[src/rtl/dft_probe_pkg.sv]
// Shared types and defaults for the DFT probe blocks (observe and inject sides).
package dft_probe_pkg;

    // Observe-probe sequencer states.
    typedef enum logic [1:0] {
        IDLE    = 2'd0,
        CAPTURE = 2'd1,
        SHIFT   = 2'd2,
        DONE    = 2'd3
    } dftobs_state_t;

    // Default synchronizer depth for probe inputs crossing into the DFT clock domain.
    localparam int unsigned DEF_SYNC_STAGES = 2;

endpackage

[src/rtl/dft_sync_vec.sv]
// Multi-flop vector synchronizer with asynchronous reset. Each bit is synchronized
// independently; bits of a changing vector may land on different cycles.
module dft_sync_vec #(
    parameter int unsigned WIDTH  = 8,
    parameter int unsigned STAGES = 2
) (
    input  logic             clk,
    input  logic             rst,
    input  logic [WIDTH-1:0] d,
    output logic [WIDTH-1:0] q
);

    logic [WIDTH-1:0] stg_q [STAGES];

    // Shift the input through the synchronizer chain.
    always_ff @(posedge clk or posedge rst) begin
        if (rst) begin
            for (int i = 0; i < int'(STAGES); i++) begin
                stg_q[i] <= '0;
            end
        end else begin
            stg_q[0] <= d;
            for (int i = 1; i < int'(STAGES); i++) begin
                stg_q[i] <= stg_q[i-1];
            end
        end
    end

    assign q = stg_q[STAGES-1];

endmodule

[src/rtl/dftprobe_observe_shift.sv]
// Observe-side DFT probe: captures synchronized internal nets and shifts them out on tdo,
// LSB first, while tdi fills in from the upstream instance of the chain.
module dftprobe_observe_shift
    import dft_probe_pkg::*;
#(
    parameter int unsigned NPROBE      = 8,
    parameter int unsigned SYNC_STAGES = DEF_SYNC_STAGES
) (
    input  logic              clk,
    input  logic              rst,
    input  logic              ten,
    input  logic              cap,
    input  logic              shift,
    input  logic              tdi,
    input  logic [NPROBE-1:0] probe,
    output logic              tdo,
    output logic              busy,
    output logic              done,
    input  logic              CELG,
    input  logic              CELSUB,
    input  logic              CELV
);

    localparam int unsigned CNTW = $clog2(NPROBE + 1);

    dftobs_state_t     state_q, state_d;
    logic [NPROBE-1:0] sreg_q, sreg_d;
    logic [CNTW-1:0]   cnt_q, cnt_d;
    logic [NPROBE-1:0] psync;

    // Supply pins exist only for netlist/LVS consistency with the tdi-side cells.
    logic unused_supply;
    assign unused_supply = CELG ^ CELSUB ^ CELV;

    dft_sync_vec #(
        .WIDTH  (NPROBE),
        .STAGES (SYNC_STAGES)
    ) u_sync (
        .clk (clk),
        .rst (rst),
        .d   (probe),
        .q   (psync)
    );

    // Next-state logic: capture once, then shift NPROBE bits with optional pauses.
    always_comb begin
        state_d = state_q;
        sreg_d  = sreg_q;
        cnt_d   = cnt_q;
        if (!ten) begin
            // Dropping test enable aborts without a done pulse and wipes the chain data.
            state_d = IDLE;
            sreg_d  = '0;
            cnt_d   = '0;
        end else begin
            unique case (state_q)
                IDLE: begin
                    // shift is ignored here, so cap always wins over a coincident shift.
                    if (cap) begin
                        state_d = CAPTURE;
                    end
                end
                CAPTURE: begin
                    sreg_d  = psync;
                    cnt_d   = CNTW'(NPROBE);
                    state_d = SHIFT;
                end
                SHIFT: begin
                    if (shift) begin
                        sreg_d = {tdi, sreg_q[NPROBE-1:1]};
                        cnt_d  = cnt_q - 1'b1;
                        if (cnt_q == CNTW'(1)) begin
                            state_d = DONE;
                        end
                    end
                end
                DONE: begin
                    state_d = IDLE;
                end
                default: begin
                    state_d = IDLE;
                end
            endcase
        end
    end

    // State, shift register and bit counter.
    always_ff @(posedge clk or posedge rst) begin
        if (rst) begin
            state_q <= IDLE;
            sreg_q  <= '0;
            cnt_q   <= '0;
        end else begin
            state_q <= state_d;
            sreg_q  <= sreg_d;
            cnt_q   <= cnt_d;
        end
    end

    // tdo presents the next outgoing bit before its shift edge.
    assign tdo  = ten & sreg_q[0];
    assign busy = (state_q == CAPTURE) || (state_q == SHIFT);
    assign done = (state_q == DONE);

endmodule

[config.mk]
export PLATFORM = asap7
export DESIGN_NAME = dftprobe_observe_shift
export DESIGN_NICKNAME = d
export VERILOG_FILES = /design/src/rtl/dft_probe_pkg.sv /design/src/rtl/dft_sync_vec.sv /design/src/rtl/dftprobe_observe_shift.sv
export SDC_FILE = /design/constraint.sdc
export NUM_CORES = 1
export LEC_CHECK = 0
export BUFFER_PORTS_ARGS = -buffer_cell BUFx2_ASAP7_75t_R
export CAP_MARGIN = 5
export CORE_AREA = 1 1 7 7.2
export CORNER = TC
export DETAILED_ROUTE_END_ITERATION = 6
export DIE_AREA = 0 0 8 8.2
export GPL_ROUTABILITY_DRIVEN = 0
export MAX_ROUTING_LAYER = M5
export PLACE_DENSITY_LB_ADDON = 0.12
export SLEW_MARGIN = 40
export SYNTH_ARGS = -nofsm -noshare
export SYNTH_HDL_FRONTEND = slang
export SYNTH_SLANG_ARGS = --single-unit
export TNS_END_PERCENT = 1
[constraint.sdc]
# times in ps, capacitances in fF
create_clock -name clk -period 510 [get_ports clk]
set_clock_uncertainty 20 [all_clocks]
set_input_delay 51 -clock clk [delete_from_list [all_inputs] [get_ports clk]]
set_output_delay 51 -clock clk [all_outputs]
set_load 3 [all_outputs]
==> After elaboration in Yosys (flattened, before gate mapping) <==
Cells that the tools add are included.
{ "classes": {"add_sub_neg": 1, "n_reduce_logical": 4, "n_mux": 11, "div_mod_pow": 0, "n_lt_le_gt_ge": 0, "bitwise": 1, "n_mul": 0, "shifts": 0, "n_eq_ne": 8} }
{ "op_table": {"columns": ["cell", "count"], "rows": [
  ["2-to-1 mux 8 bit", 2],
  ["case mux 8 bit (2 select lines)", 1],
  ["inequality test 3 bit, second input constant", 3],
  ["2-to-1 mux 2 bit", 4],
  ["2-to-1 mux 4 bit", 2],
  ["case mux 2 bit (4 select lines)", 1],
  ["case mux 4 bit (2 select lines)", 1],
  ["equality test 2 bit, second input constant", 2],
  ["equality test 4 x 1 -> 1 bit, second input constant", 1],
  ["subtractor 4 x 1 -> 4 bit, second input constant", 1],
  ["inequality test 3 x 1 -> 1 bit, second input constant", 1],
  ["AND reduction 3 bit", 1],
  ["equality test 2 x 1 -> 1 bit, second input constant", 1],
  ["zero test 2 bit", 1],
  ["AND reduction 2 bit", 1],
  ["AND 1 bit", 1],
  ["logical OR 1 bit", 1]
]} }
{ "word_totals": {"reg_bits": 30, "latchBits": 0, "mem_bits_rw": 0, "output_inout_bits": 3, "word_cells": 30, "rom_bits": 0, "memories": 0} }

==> Depth between registers and ports, before layout <==
Gate-level depths: netlist of the first run.
{ "depth": {"depth_word": 5, "mapped_depth": 6} }

==> Cells and area by module <==
A second synthesis of the first run with hierarchy kept.
{ "unflattened": {"hier_cells": 138, "area_unflattened_um2": 20.864} }
{ "by_module_without_submodules": {"columns": ["module", "instances", "area_each_um2", "cells_each"], "rows": [
  ["dftprobe_observe_shift", 1, 12.932, 96],
  ["dft_sync_vec", 1, 7.932, 42]
]} }

==> Worst setup path after synthesis of the first run <==
No wires, ideal clock.
{ "synth_timing": {"path_kind": "reg-to-output", "startpoint": "register state_q[1]", "endpoint": "output busy", "path_buffers": 1, "required_ps": 439.0, "arrival_time_ps": 166.7, "path_slack_ps": 272.3, "stages_incl_launch_ff": 5, "cell_sequence": "DFFASRHQNx1 -> BUFx6f -> INVx2 -> NAND2x1 -> NAND2x1"} }
{ "synth_via": {"elab_chain_len": 2, "elab_cells_between_ends": 3, "classes_between": "eq/ne: 2; reduce/logical: 1"} }
{ "synth_rtl": {"columns": ["item", "line", "rtl"], "rows": [
  ["start, declared", "dftprobe_observe_shift.sv:26", "dftobs_state_t state_q, state_d;"],
  ["start signal, assigned", "dftprobe_observe_shift.sv:94", "state_q <= state_d;"],
  ["equality test 2 x 1 -> 1 bit or equality test 2 bit (tied branches)", "dftprobe_observe_shift.sv:102", "assign busy = (state_q == CAPTURE) || (state_q == SHIFT);"],
  ["logical OR 1 bit *", "dftprobe_observe_shift.sv:102", null],
  ["end, declared", "dftprobe_observe_shift.sv:17", "output logic busy,"]
]} }
Every way passes the cells marked *; elsewhere a longest branch is shown, timed or not.

==> Final worst setup path of the first run <==
Ends and elaborated chain as after synthesis.

==> summary.log, run 1 <==
INFO  cts            post_cts.repair.setup_buffers=0
INFO  pwr            power-per-cell-area=5220mW/mm2
INFO  yosys          synth_seq_cells=30
INFO  final_layout   n_antenna_cell=0
INFO  yosys          syn_area=18.7um2
INFO  route          wl_m3=147um
INFO  yosys          synthesis.instances=115
INFO  critical_path  cp_common_cell=NAND2x1
INFO  run            cap_violations=0
INFO  timing         timing.fmax=2.78GHz
INFO  global_routing grt_pass1_vias=1127
INFO  route          antenna_violating_nets_post_route=0
INFO  timing         transition_time_at_the_pin_with_the_least_slew_margin=123ps
INFO  cts            cts.repair.resized=0
INFO  floorplanning  die-area=65.6um2
INFO  cts            clock_buffer_count_from_cts=5
INFO  timing         hold_slack=5.54ps
INFO  min_path       hold_path_class=input port to asynchronous set/reset pin
INFO  route          avgRoutedWirePerCell=1.23um
INFO  timing         report.final.setup_viol=0
INFO  cts            tritoncts=done
INFO  floorplanning  placementRows=22
INFO  yosys          synth.top_cell.area_share=60.7%
INFO  route          route.m4.wl=20um
INFO  floorplanning  fp.coreArea=35.3um2
INFO  timing         finalWorstPathRequiredPeriod=360ps
INFO  timing         min_period_over_period=70.5%
INFO  floorplanning  initial_core_util=53.1%
INFO  critical_path  timing.critical_path.fanout_max=11
INFO  critical_path  worstPathCellList=INVx2 > NAND2x1 > NAND2x1 > BUFx2
INFO  floorplanning  dieWidth=8um
INFO  route          count_of_vias_placed_by_the_detailed_router=1179
INFO  critical_path  cp-end-kind=output pin
INFO  global_routing grt_pass1_wl=471um
INFO  route          drt-vias-per-instance=5.26
INFO  cts            cts.root.buffer_cell=BUFx2
INFO  yosys          yosysUniqueCellTypes=24
INFO  route          detail_route.wirelength=276um
INFO  critical_path  worstPathArrival=289ps
INFO  cts            postCtsHoldBufs=16
INFO  critical_path  critical_path.slowest_cell=DFFASRHQNx1
INFO  critical_path  critPathTopFamily=flip-flops
INFO  route          drt-initial-drc-count=15
INFO  timing         timing_hold_violations_final=0
INFO  critical_path  path_buf_inv=2
INFO  yosys          synth-warning-count=1
INFO  floorplanning  die-height=8.20um
INFO  route          detail_route.first_pass.iterations=2
INFO  cts            cts.sink_count=30
INFO  status         status=completed
INFO  final_layout   post_route_cells_drive_above_1_share=30.0%
INFO  final_layout   final_nets=196
INFO  final_layout   layoutNonFillerInstCount=224
INFO  global_routing grt-ovfl-total=0
INFO  critical_path  critical_path.startpoint_type=register
INFO  timing         fin_tns_setup=0ps
INFO  critical_path  required_time_of_the_critical_path=439ps
INFO  final_layout   n_fill_cell=180
INFO  floorplanning  ios=20
INFO  cts            cts_max_path_buffers=2
INFO  pwr            design_power_total=0.000125W
INFO  placement      dpl.hpwl=204um
INFO  global_routing grt_use_total=7.38%
INFO  placement      number_of_placed_cells_counting_well_taps=200
INFO  yosys          sequential_to_total_area_share_from_yosys_stat=60.7%
INFO  final_layout   layout-area-overhead-vs-synth=27.8%
INFO  cts            clk_latency=49ps
INFO  timing         relSlewSlack=61.5%
INFO  critical_path  max_stage_delay=103ps
INFO  placement      io_buffers=16
INFO  timing         setup_repair_after_global_routing_missed_its_margin=false
INFO  pwr            vdd_drop_max=0.00146V
INFO  pwr            power.static_leakage=14.7nW
INFO  yosys          synth_area_leader_cell=DFFASRHQNx1
INFO  cts            htreeDepth=2
INFO  route          m2Wirelength=99um
INFO  yosys          synth.avg_cell_area=0.163um2
INFO  timing         timing.final.max_slew_violations=0
INFO  route          routed.top_layer=M5
INFO  yosys          synth_area_leaders=DFFASRHQNx1, INVx1, NAND2x1, AO21x1, AO32x1
INFO  route          detail_route.drc_violations=0
INFO  cts            cts.clk_slew.worst_paths=27ps
INFO  global_routing grt_max_degree=31
INFO  critical_path  critPathKind=register to output pin
## layer usage
metal / vias up / track usage, %
M1: 475 / -
M2: 647 / 11.0
M3: 45 / 12.0
M4: 12 / 2.52
M5: 0 / 2.18
M6: 0 / -
M7: - / -
## through the flow
step | setup slack [ps] | instance area (um2) | utilization, %
5_1_grt | 133 | 23.9 | 67.8
4_1_cts | 148 | 23.9 | 67.8
6_report | 150 | 23.9 | 67.8
3_5_place_dp | 206 | 21.9 | 62.2
3_3_place_gp | 208 | 21.9 | 62.1
2_1_floorplan | 272 | 20.0 | -
## worst reg2reg max path: stages, from the launching register on
cell and delay [ps]:
DFFASRHQNx1 108, INVx8 22, OR3x1 53, AOI21x1 35
AO32x1 35
## layout make-up
cell class                      count  area [um2]  share of cell area [%]
Clock buffer                        8       0.816                    3.41
Inverter                           24        1.18                    4.94
Multi-Input combinational cell     56        5.63                    23.5
Sequential cell                    30        11.4                    47.5
Tap cell                           44        1.28                    5.36
Tie cell                           30        1.31                    5.48
Timing Repair Buffer               32        2.33                    9.75
## cells in the mapped netlist
library cell and n:
AND2x2 4, AO21x1 8, OAI21x1 3, INVx2 1
AO221x1 2, BUFx2 1, NAND2x2 1, INVx1 22
OA21x2 2, AO221x2 1, AND4x1 1, AND3x2 1
AND4x2 2, TIEHIx1 1, AND3x1 5, OR3x1 8
BUFx6f 3, AO32x1 6, NAND3x1 1, NAND2x1 9
NOR2x1 1, DFFASRHQNx1 30, AOI21x1 1, INVx8 1
## sequential cells by signal (all words and copies together), names as in the netlist
register,cells
u_sync.q,8
u_sync.stg_q,8
cnt_q,4
state_q,2
sreg_q,8
## worst paths after layout
| check | to | slack [ps] | cells past startpoint | startpoint |
|---|---|---|---|---|
| min in group clk | state_q[0]$_DFFE_PP0P_ | 9 | 2 | ten |
| max | busy | 150 | 4 | state_q[1]$_DFFE_PP0P_ |
| min reg2reg | u_sync.q[5]$_DFF_PP0_ | 23 | 1 | u_sync.stg_q[13]$_DFF_PP0_ |
| min | u_sync.stg_q[9]$_DFF_PP0_ | 6 | 2 | rst |
| max in group asynchronous | cnt_q[3]$_DFFE_PP0P_ | 435 | 2 | rst |
| max reg2reg | sreg_q[4]$_DFFE_PP0P_ | 220 | 4 | state_q[0]$_DFFE_PP0P_ |
## cells by family after synthesis
logic type / Yosys count / share of synthesized area (%)
compound gates: 23 / 13.5
buf+inv: 28 / 8.96
flops: 30 / 60.7
other cells: 1 / 0.234
simple gates: 33 / 16.6
## power breakdown
group / internal, W / leakage [nW] / total (W) / switching, W
Sequential: 0.0000539 / 4.95 / 0.0000571 / 0.00000322
Clock: 0.0000265 / 0.955 / 0.0000482 / 0.0000217
Combinational: 0.00000853 / 8.84 / 0.0000196 / 0.0000110
Total: 0.0000889 / 14.7 / 0.000125 / 0.0000360
## layout by cell type, fill, tap and decap left out, types with 2 or more instances in the layout
| cell | count |
|---|---|
| OAI21x1 | 3 |
| AND3x1 | 5 |
| OR3x1 | 8 |
| DFFASRHQNx1 | 30 |
| AO32x1 | 6 |
| AO221x1 | 2 |
| BUFx2 | 38 |
| INVx1 | 21 |
| OA21x2 | 2 |
| AO21x1 | 8 |
| AND2x2 | 4 |
| AND4x2 | 2 |
| TIEHIx1 | 30 |
| INVx2 | 2 |
| NAND2x1 | 9 |
Power figures use the tool's default switching activity.
==> run 2, diff against run 1 <==
- clock period: 510 -> 360 ps (I/O delays scaled with it)
==> summary.log, run 2 (synthesis results as in run 1) <==
INFO  cts            cts_max_path_buffers=2 [unchanged]
INFO  route          detail_route.first_pass.iterations=4 [was 2]
INFO  cts            htreeDepth=2 [unchanged]
INFO  timing         timing.fmax=3.01GHz
INFO  cts            cts.clk_slew.worst_paths=27ps [about the same]
INFO  timing         timing_hold_violations_final=0 [unchanged]
INFO  final_layout   n_fill_cell=191 [was 180]
INFO  global_routing grt_pass1_wl=515um [was 471 um]
INFO  route          detail_route.wirelength=292um [was 276 um]
INFO  timing         setup_repair_after_global_routing_missed_its_margin=false [unchanged]
INFO  critical_path  reg2regPathDepth=4 [unchanged]
INFO  global_routing grt_use_total=7.98% [was 7.38%]
INFO  timing         finalWorstPathRequiredPeriod=332ps
INFO  timing         relSlewSlack=61.5% [about the same]
INFO  floorplanning  ios=20 [unchanged]
INFO  cts            cts.sink_count=30 [unchanged]
INFO  critical_path  critPathKind=register to output pin [unchanged]
INFO  timing         transition_time_at_the_pin_with_the_least_slew_margin=123ps [about the same]
INFO  final_layout   highest_count_cells_in_the_layout_ignoring_fill_and_taps=BUFx2, DFFASRHQNx1, TIEHIx1 [unchanged]
INFO  route          avgRoutedWirePerCell=1.24um [was 1.23 um]
INFO  floorplanning  die-area=65.6um2 [unchanged]
INFO  timing         timing.final.max_slew_violations=0 [unchanged]
INFO  final_layout   layout.cells.most_common=BUFx2 [unchanged]
INFO  placement      dpl.hpwl=212um [was 204 um]
INFO  timing         min_period_over_period=92.3%
INFO  critical_path  required_time_of_the_critical_path=304ps [was 439 ps]
INFO  timing         hold_slack=8.29ps [was 5.54 ps]
INFO  route          m2Wirelength=100um [was 99 um]
INFO  route          route.m4.wl=25um [was 20 um]
INFO  route          drt-vias-per-instance=5.45 [was 5.26]
INFO  route          detail_route.drc_violations=0 [unchanged]
INFO  floorplanning  fp.coreArea=35.3um2 [unchanged]
INFO  critical_path  worstReg2RegStart=state_q[0]$_DFFE_PP0P_ [unchanged]
INFO  critical_path  timing.rr.end=sreg_q[5]$_DFFE_PP0P_ [was sreg_q[4]$_DFFE_PP0P_]
INFO  floorplanning  dieWidth=8um [unchanged]
INFO  timing         fin_tns_setup=0ps [unchanged]
INFO  cts            clk_latency=50ps [was 49 ps]
INFO  pwr            power-per-cell-area=7270mW/mm2 [was 5220 mW/mm2]
INFO  placement      io_buffers=16 [unchanged]
INFO  pwr            power.static_leakage=15.7nW [was 14.7 nW]
INFO  min_path       hold_path_class=input port to asynchronous set/reset pin [unchanged]
INFO  critical_path  timing.critical_path.fanout_max=9 [was 11]
INFO  final_layout   post_route_cells_drive_above_1_share=34.4% [was 30.0%]
INFO  final_layout   layout-area-overhead-vs-synth=32.6% [was 27.8%]
INFO  cts            post_cts.repair.setup_buffers=0 [unchanged]
INFO  pwr            vdd_drop_max=0.00227V [was 0.00146 V]
INFO  floorplanning  placementRows=22 [unchanged]
INFO  global_routing grt_pass1_vias=1258 [was 1127]
INFO  global_routing grt_max_degree=31 [unchanged]
INFO  global_routing grt-ovfl-total=0 [unchanged]
INFO  cts            tritoncts=done [unchanged]
INFO  status         status=completed [unchanged]
INFO  critical_path  timing.reg2reg.setup_slack=70ps [was 220 ps]
INFO  run            cap_violations=0 [unchanged]
INFO  floorplanning  die-height=8.20um [unchanged]
INFO  final_layout   final_nets=208 [was 196]
INFO  route          drt-initial-drc-count=16 [was 15]
INFO  timing         report.final.setup_viol=0 [unchanged]
INFO  route          antenna_violating_nets_post_route=0 [unchanged]
INFO  cts            cts.root.buffer_cell=BUFx2 [unchanged]
INFO  final_layout   n_antenna_cell=0 [unchanged]
INFO  cts            clock_buffer_count_from_cts=5 [unchanged]
INFO  critical_path  cp-end-kind=output pin [unchanged]
INFO  route          count_of_vias_placed_by_the_detailed_router=1286 [was 1179]
INFO  critical_path  worstPathArrival=276ps [was 289 ps]
INFO  route          wl_m3=157um [was 147 um]
INFO  critical_path  critical_path.startpoint_type=register [unchanged]
INFO  floorplanning  initial_core_util=53.1% [unchanged]
-- run 2: changes by cell type in the layout (fill, tap and decap cells not counted), sizes merged --
cell  delta
BUF     +12
-- run 2: per-layer routing --
layer | GRT usage (%) | part of all wire (%) | vias up
M6 | - | 0 | 0
M4 | 2.58 | 8.6 | 17
M2 | 10.7 | 34 | 701
M7 | - | 0 | -
M3 | 14.3 | 54 | 69
M1 | - | - | 499
M5 | 2.12 | 2.7 | 0
-- run 2: per-stage QoR --
stage / std cells / instance area, um2 / utilization [%] / setup slack [ps] / total power, W
4_1_cts: 236 / 24.8 / 70.3 / 26.3 / 0.000181
2_1_floorplan: 144 / 20.0 / - / 125 / 0.000104
6_report: 236 / 24.8 / 70.3 / 27.9 / 0.000180
5_1_grt: 236 / 24.8 / 70.3 / 13.2 / 0.000186
3_5_place_dp: 201 / 22.0 / 62.4 / 73.1 / 0.000108
3_3_place_gp: 201 / 22.0 / 62.4 / 76.8 / 0.000108
-- run 2: layout make-up --
type / instances / area [um2] / area share [%]
clock buffers: 8 / 0.816 / 3.29
inverters: 24 / 1.18 / 4.76
multi-input cells: 56 / 5.63 / 22.7
flip-flops and latches: 30 / 11.4 / 45.8
well taps: 44 / 1.28 / 5.17
tie cells: 30 / 1.31 / 5.29
repair buffers: 44 / 3.22 / 13.0
-- run 2: how the worst max path moves through the flow --
stage	start	end	slack (ps)	cells after the start
finish	state_q[0]$_DFFE_PP0P_	busy	28	3
global route	state_q[0]$_DFFE_PP0P_	busy	13	3
CTS	state_q[0]$_DFFE_PP0P_	busy	26	3
detailed placement	state_q[0]$_DFFE_PP0P_	sreg_q[4]$_DFFE_PP0P_	73	4
global placement	state_q[0]$_DFFE_PP0P_	sreg_q[4]$_DFFE_PP0P_	77	4
floorplan	state_q[0]$_DFFE_PP0P_	sreg_q[0]$_DFFE_PP0P_	125	6
-- run 2: timing repair --
action	4_1_cts	5_1_grt
hold buffers	27	0
gates resized for setup	0	0
hold endpoints to repair	40	0
-- run 2: worst max-delay path: stages, from the launching register on --
cell and delay [ps]:
DFFASRHQNx1 108, NAND2x1 55, NAND2x1 32, BUFx2 29
-- run 2: power breakdown --
part | switching [W] | internal, W | total, W
Clock | 0.0000317 | 0.0000376 | 0.0000693
Combinational | 0.0000167 | 0.0000139 | 0.0000306
Sequential | 0.00000420 | 0.0000763 | 0.0000805
==> run 3, diff against run 2 <==
- BUFFER_PORTS_ARGS: -buffer_cell BUFx2_ASAP7_75t_R -> -buffer_cell BUFx3_ASAP7_75t_R
- clock period: 360 -> 430 ps (I/O delays scaled with it)
==> summary.log, run 3 (synthesis results as in run 1) <==
INFO  route          route.m4.wl=22um [was 25 um]
INFO  global_routing grt_max_degree=31 [unchanged]
INFO  floorplanning  fp.coreArea=35.3um2 [unchanged]
INFO  global_routing grt_use_total=7.73% [was 7.98%]
INFO  critical_path  cp_common_cell=NAND2x1 [unchanged]
INFO  timing         setup_repair_after_global_routing_missed_its_margin=false [unchanged]
INFO  route          detail_route.first_pass.iterations=4 [unchanged]
INFO  placement      number_of_placed_cells_counting_well_taps=200 [was 201]
INFO  timing         timing.final.max_slew_violations=0 [unchanged]
INFO  timing         fin_tns_setup=0ps [unchanged]
INFO  cts            cts_max_path_buffers=2 [unchanged]
INFO  floorplanning  initial_core_util=53.1% [unchanged]
INFO  final_layout   n_antenna_cell=0 [unchanged]
INFO  critical_path  timing.critical_path.fanout_max=11 [was 9]
INFO  final_layout   post_route_cells_drive_above_1_share=32.6% [was 34.4%]
INFO  timing         timing.fmax=2.86GHz
INFO  critical_path  required_time_of_the_critical_path=367ps [was 304 ps]
INFO  final_layout   final_nets=203 [was 208]
INFO  floorplanning  placementRows=22 [unchanged]
INFO  critical_path  critical_path.slowest_cell=DFFASRHQNx1 [unchanged]
INFO  route          antenna_violating_nets_post_route=0 [unchanged]
INFO  timing         finalWorstPathRequiredPeriod=349ps
INFO  min_path       hold_path_class=input port to register [was input port to asynchronous set/reset pin]
INFO  route          avgRoutedWirePerCell=1.26um [was 1.24 um]
INFO  route          drt-vias-per-instance=5.32 [was 5.45]
INFO  cts            clock_buffer_count_from_cts=5 [unchanged]
INFO  floorplanning  dieWidth=8um [unchanged]
INFO  route          detail_route.drc_violations=0 [unchanged]
INFO  timing         timing_hold_violations_final=0 [unchanged]
INFO  critical_path  critPathKind=register to output pin [unchanged]
INFO  placement      io_buffers=16 [unchanged]
INFO  final_layout   highest_count_cells_in_the_layout_ignoring_fill_and_taps=DFFASRHQNx1, TIEHIx1, BUFx2 [was BUFx2, DFFASRHQNx1, TIEHIx1]
INFO  cts            tritoncts=done [unchanged]
INFO  pwr            power.static_leakage=15.8nW [was 15.7 nW]
INFO  final_layout   layout-area-overhead-vs-synth=31.8% [was 32.6%]
INFO  route          detail_route.wirelength=291um [was 292 um]
INFO  timing         relSlewSlack=61.4% [was 61.5%]
INFO  pwr            vdd_drop_max=0.00184V [was 0.00227 V]
INFO  critical_path  path_buf_inv=2 [was 1]
INFO  global_routing grt_pass1_wl=490um [was 515 um]
INFO  timing         min_period_over_period=81.2%
INFO  route          drt-initial-drc-count=20 [was 16]
INFO  floorplanning  ios=20 [unchanged]
INFO  status         status=completed [unchanged]
INFO  cts            htreeDepth=2 [unchanged]
INFO  critical_path  critPathTopFamily=flip-flops [unchanged]
INFO  critical_path  worstPathArrival=286ps [was 276 ps]
INFO  critical_path  cp-end-kind=output pin [unchanged]
INFO  cts            cts.root.buffer_cell=BUFx2 [unchanged]
INFO  global_routing grt-ovfl-total=0 [unchanged]
INFO  cts            cts.sink_count=30 [unchanged]
INFO  global_routing grt_pass1_vias=1198 [was 1258]
INFO  floorplanning  die-height=8.20um [unchanged]
INFO  route          count_of_vias_placed_by_the_detailed_router=1229 [was 1286]
INFO  route          m2Wirelength=102um [was 100 um]
INFO  run            cap_violations=0 [unchanged]
INFO  critical_path  worstPathCellList=INVx2 > NAND2x1 > NAND2x1 > BUFx3 [was NAND2x1 > NAND2x1 > BUFx2]
INFO  floorplanning  die-area=65.6um2 [unchanged]
INFO  cts            cts.repair.resized=0 [unchanged]
INFO  pwr            power-per-cell-area=6140mW/mm2 [was 7270 mW/mm2]
INFO  cts            post_cts.repair.setup_buffers=0 [unchanged]
INFO  timing         transition_time_at_the_pin_with_the_least_slew_margin=124ps [was 123 ps]
INFO  cts            clk_latency=50ps [about the same]
INFO  final_layout   layoutNonFillerInstCount=231 [was 236]
INFO  cts            cts.clk_slew.worst_paths=28ps [was 27 ps]
INFO  critical_path  critical_path.startpoint_type=register [unchanged]
INFO  timing         report.final.setup_viol=0 [unchanged]
INFO  critical_path  max_stage_delay=103ps [was 108 ps]
INFO  route          wl_m3=155um [was 157 um]
INFO  final_layout   finish.utilization=69.9% [was 70.3%]
INFO  placement      dpl.hpwl=201um [was 212 um]
INFO  timing         hold_slack=3.54ps [was 8.29 ps]
-- run 3: worst paths after layout --
| path | start | endpoint | slack [ps] | cells after the start |
|---|---|---|---|---|
| max in group asynchronous | rst | cnt_q[1]$_DFFE_PP0P_ | 346 | 3 |
| min | probe[7] | u_sync.stg_q[15]$_DFF_PP0_ | 4 | 3 |
| min in group asynchronous | rst | u_sync.stg_q[8]$_DFF_PP0_ | 11 | 3 |
| max reg2reg | state_q[0]$_DFFE_PP0P_ | sreg_q[2]$_DFFE_PP0P_ | 141 | 4 |
| min reg2reg | u_sync.stg_q[9]$_DFF_PP0_ | u_sync.q[1]$_DFF_PP0_ | 21 | 1 |
| max | state_q[1]$_DFFE_PP0P_ | busy | 81 | 4 |
-- run 3: per-layer routing --
layer  vias to the layer above  track usage (%)  share of wire (%)
M1                         489                -                  -
M6                           0                -                  0
M7                           -                -                  0
M4                          13             2.40                7.6
M2                         666             10.7                 35
M3                          61             13.2                 53
M5                           0             2.64                3.8
-- run 3: area by class of cell --
| cell class | instances | area [um2] |
|---|---|---|
| sequential | 30 | 11.4 |
| fill | 187 | 10.6 |
| tie | 30 | 1.31 |
| inverter | 24 | 1.18 |
| clock buffer | 8 | 0.816 |
| multi-input combinational | 56 | 5.63 |
| timing repair buffer | 39 | 3.08 |
| tap | 44 | 1.28 |
-- run 3: report_power, final --
part / switching [W] / internal (W)
clock: 0.0000269 / 0.0000314
combinational: 0.0000135 / 0.0000118
sequential: 0.00000387 / 0.0000639
total: 0.0000443 / 0.000107
-- run 3: worst register-to-register path: stages, from the launching register on --
cell,delay [ps]
DFFASRHQNx1,108
INVx8,22
OR3x1,53
AOI21x1,34
AO32x1,35
-- run 3: what timing repair did --
action,in CTS,in global routing
hold endpoints to repair,40,5
setup endpoints to repair,0,0
hold buffers,18,5
-- run 3: per-stage QoR --
step / total power (W) / setup WS [ps] / cell area, um2
finish: 0.000151 / 80.7 / 24.7
global route: 0.000156 / 64.3 / 24.7
CTS: 0.000152 / 79.2 / 24.3
detailed placement: 0.0000913 / 139 / 22.2
global placement: 0.0000909 / 138 / 22.2
floorplan: 0.0000869 / 195 / 20.0
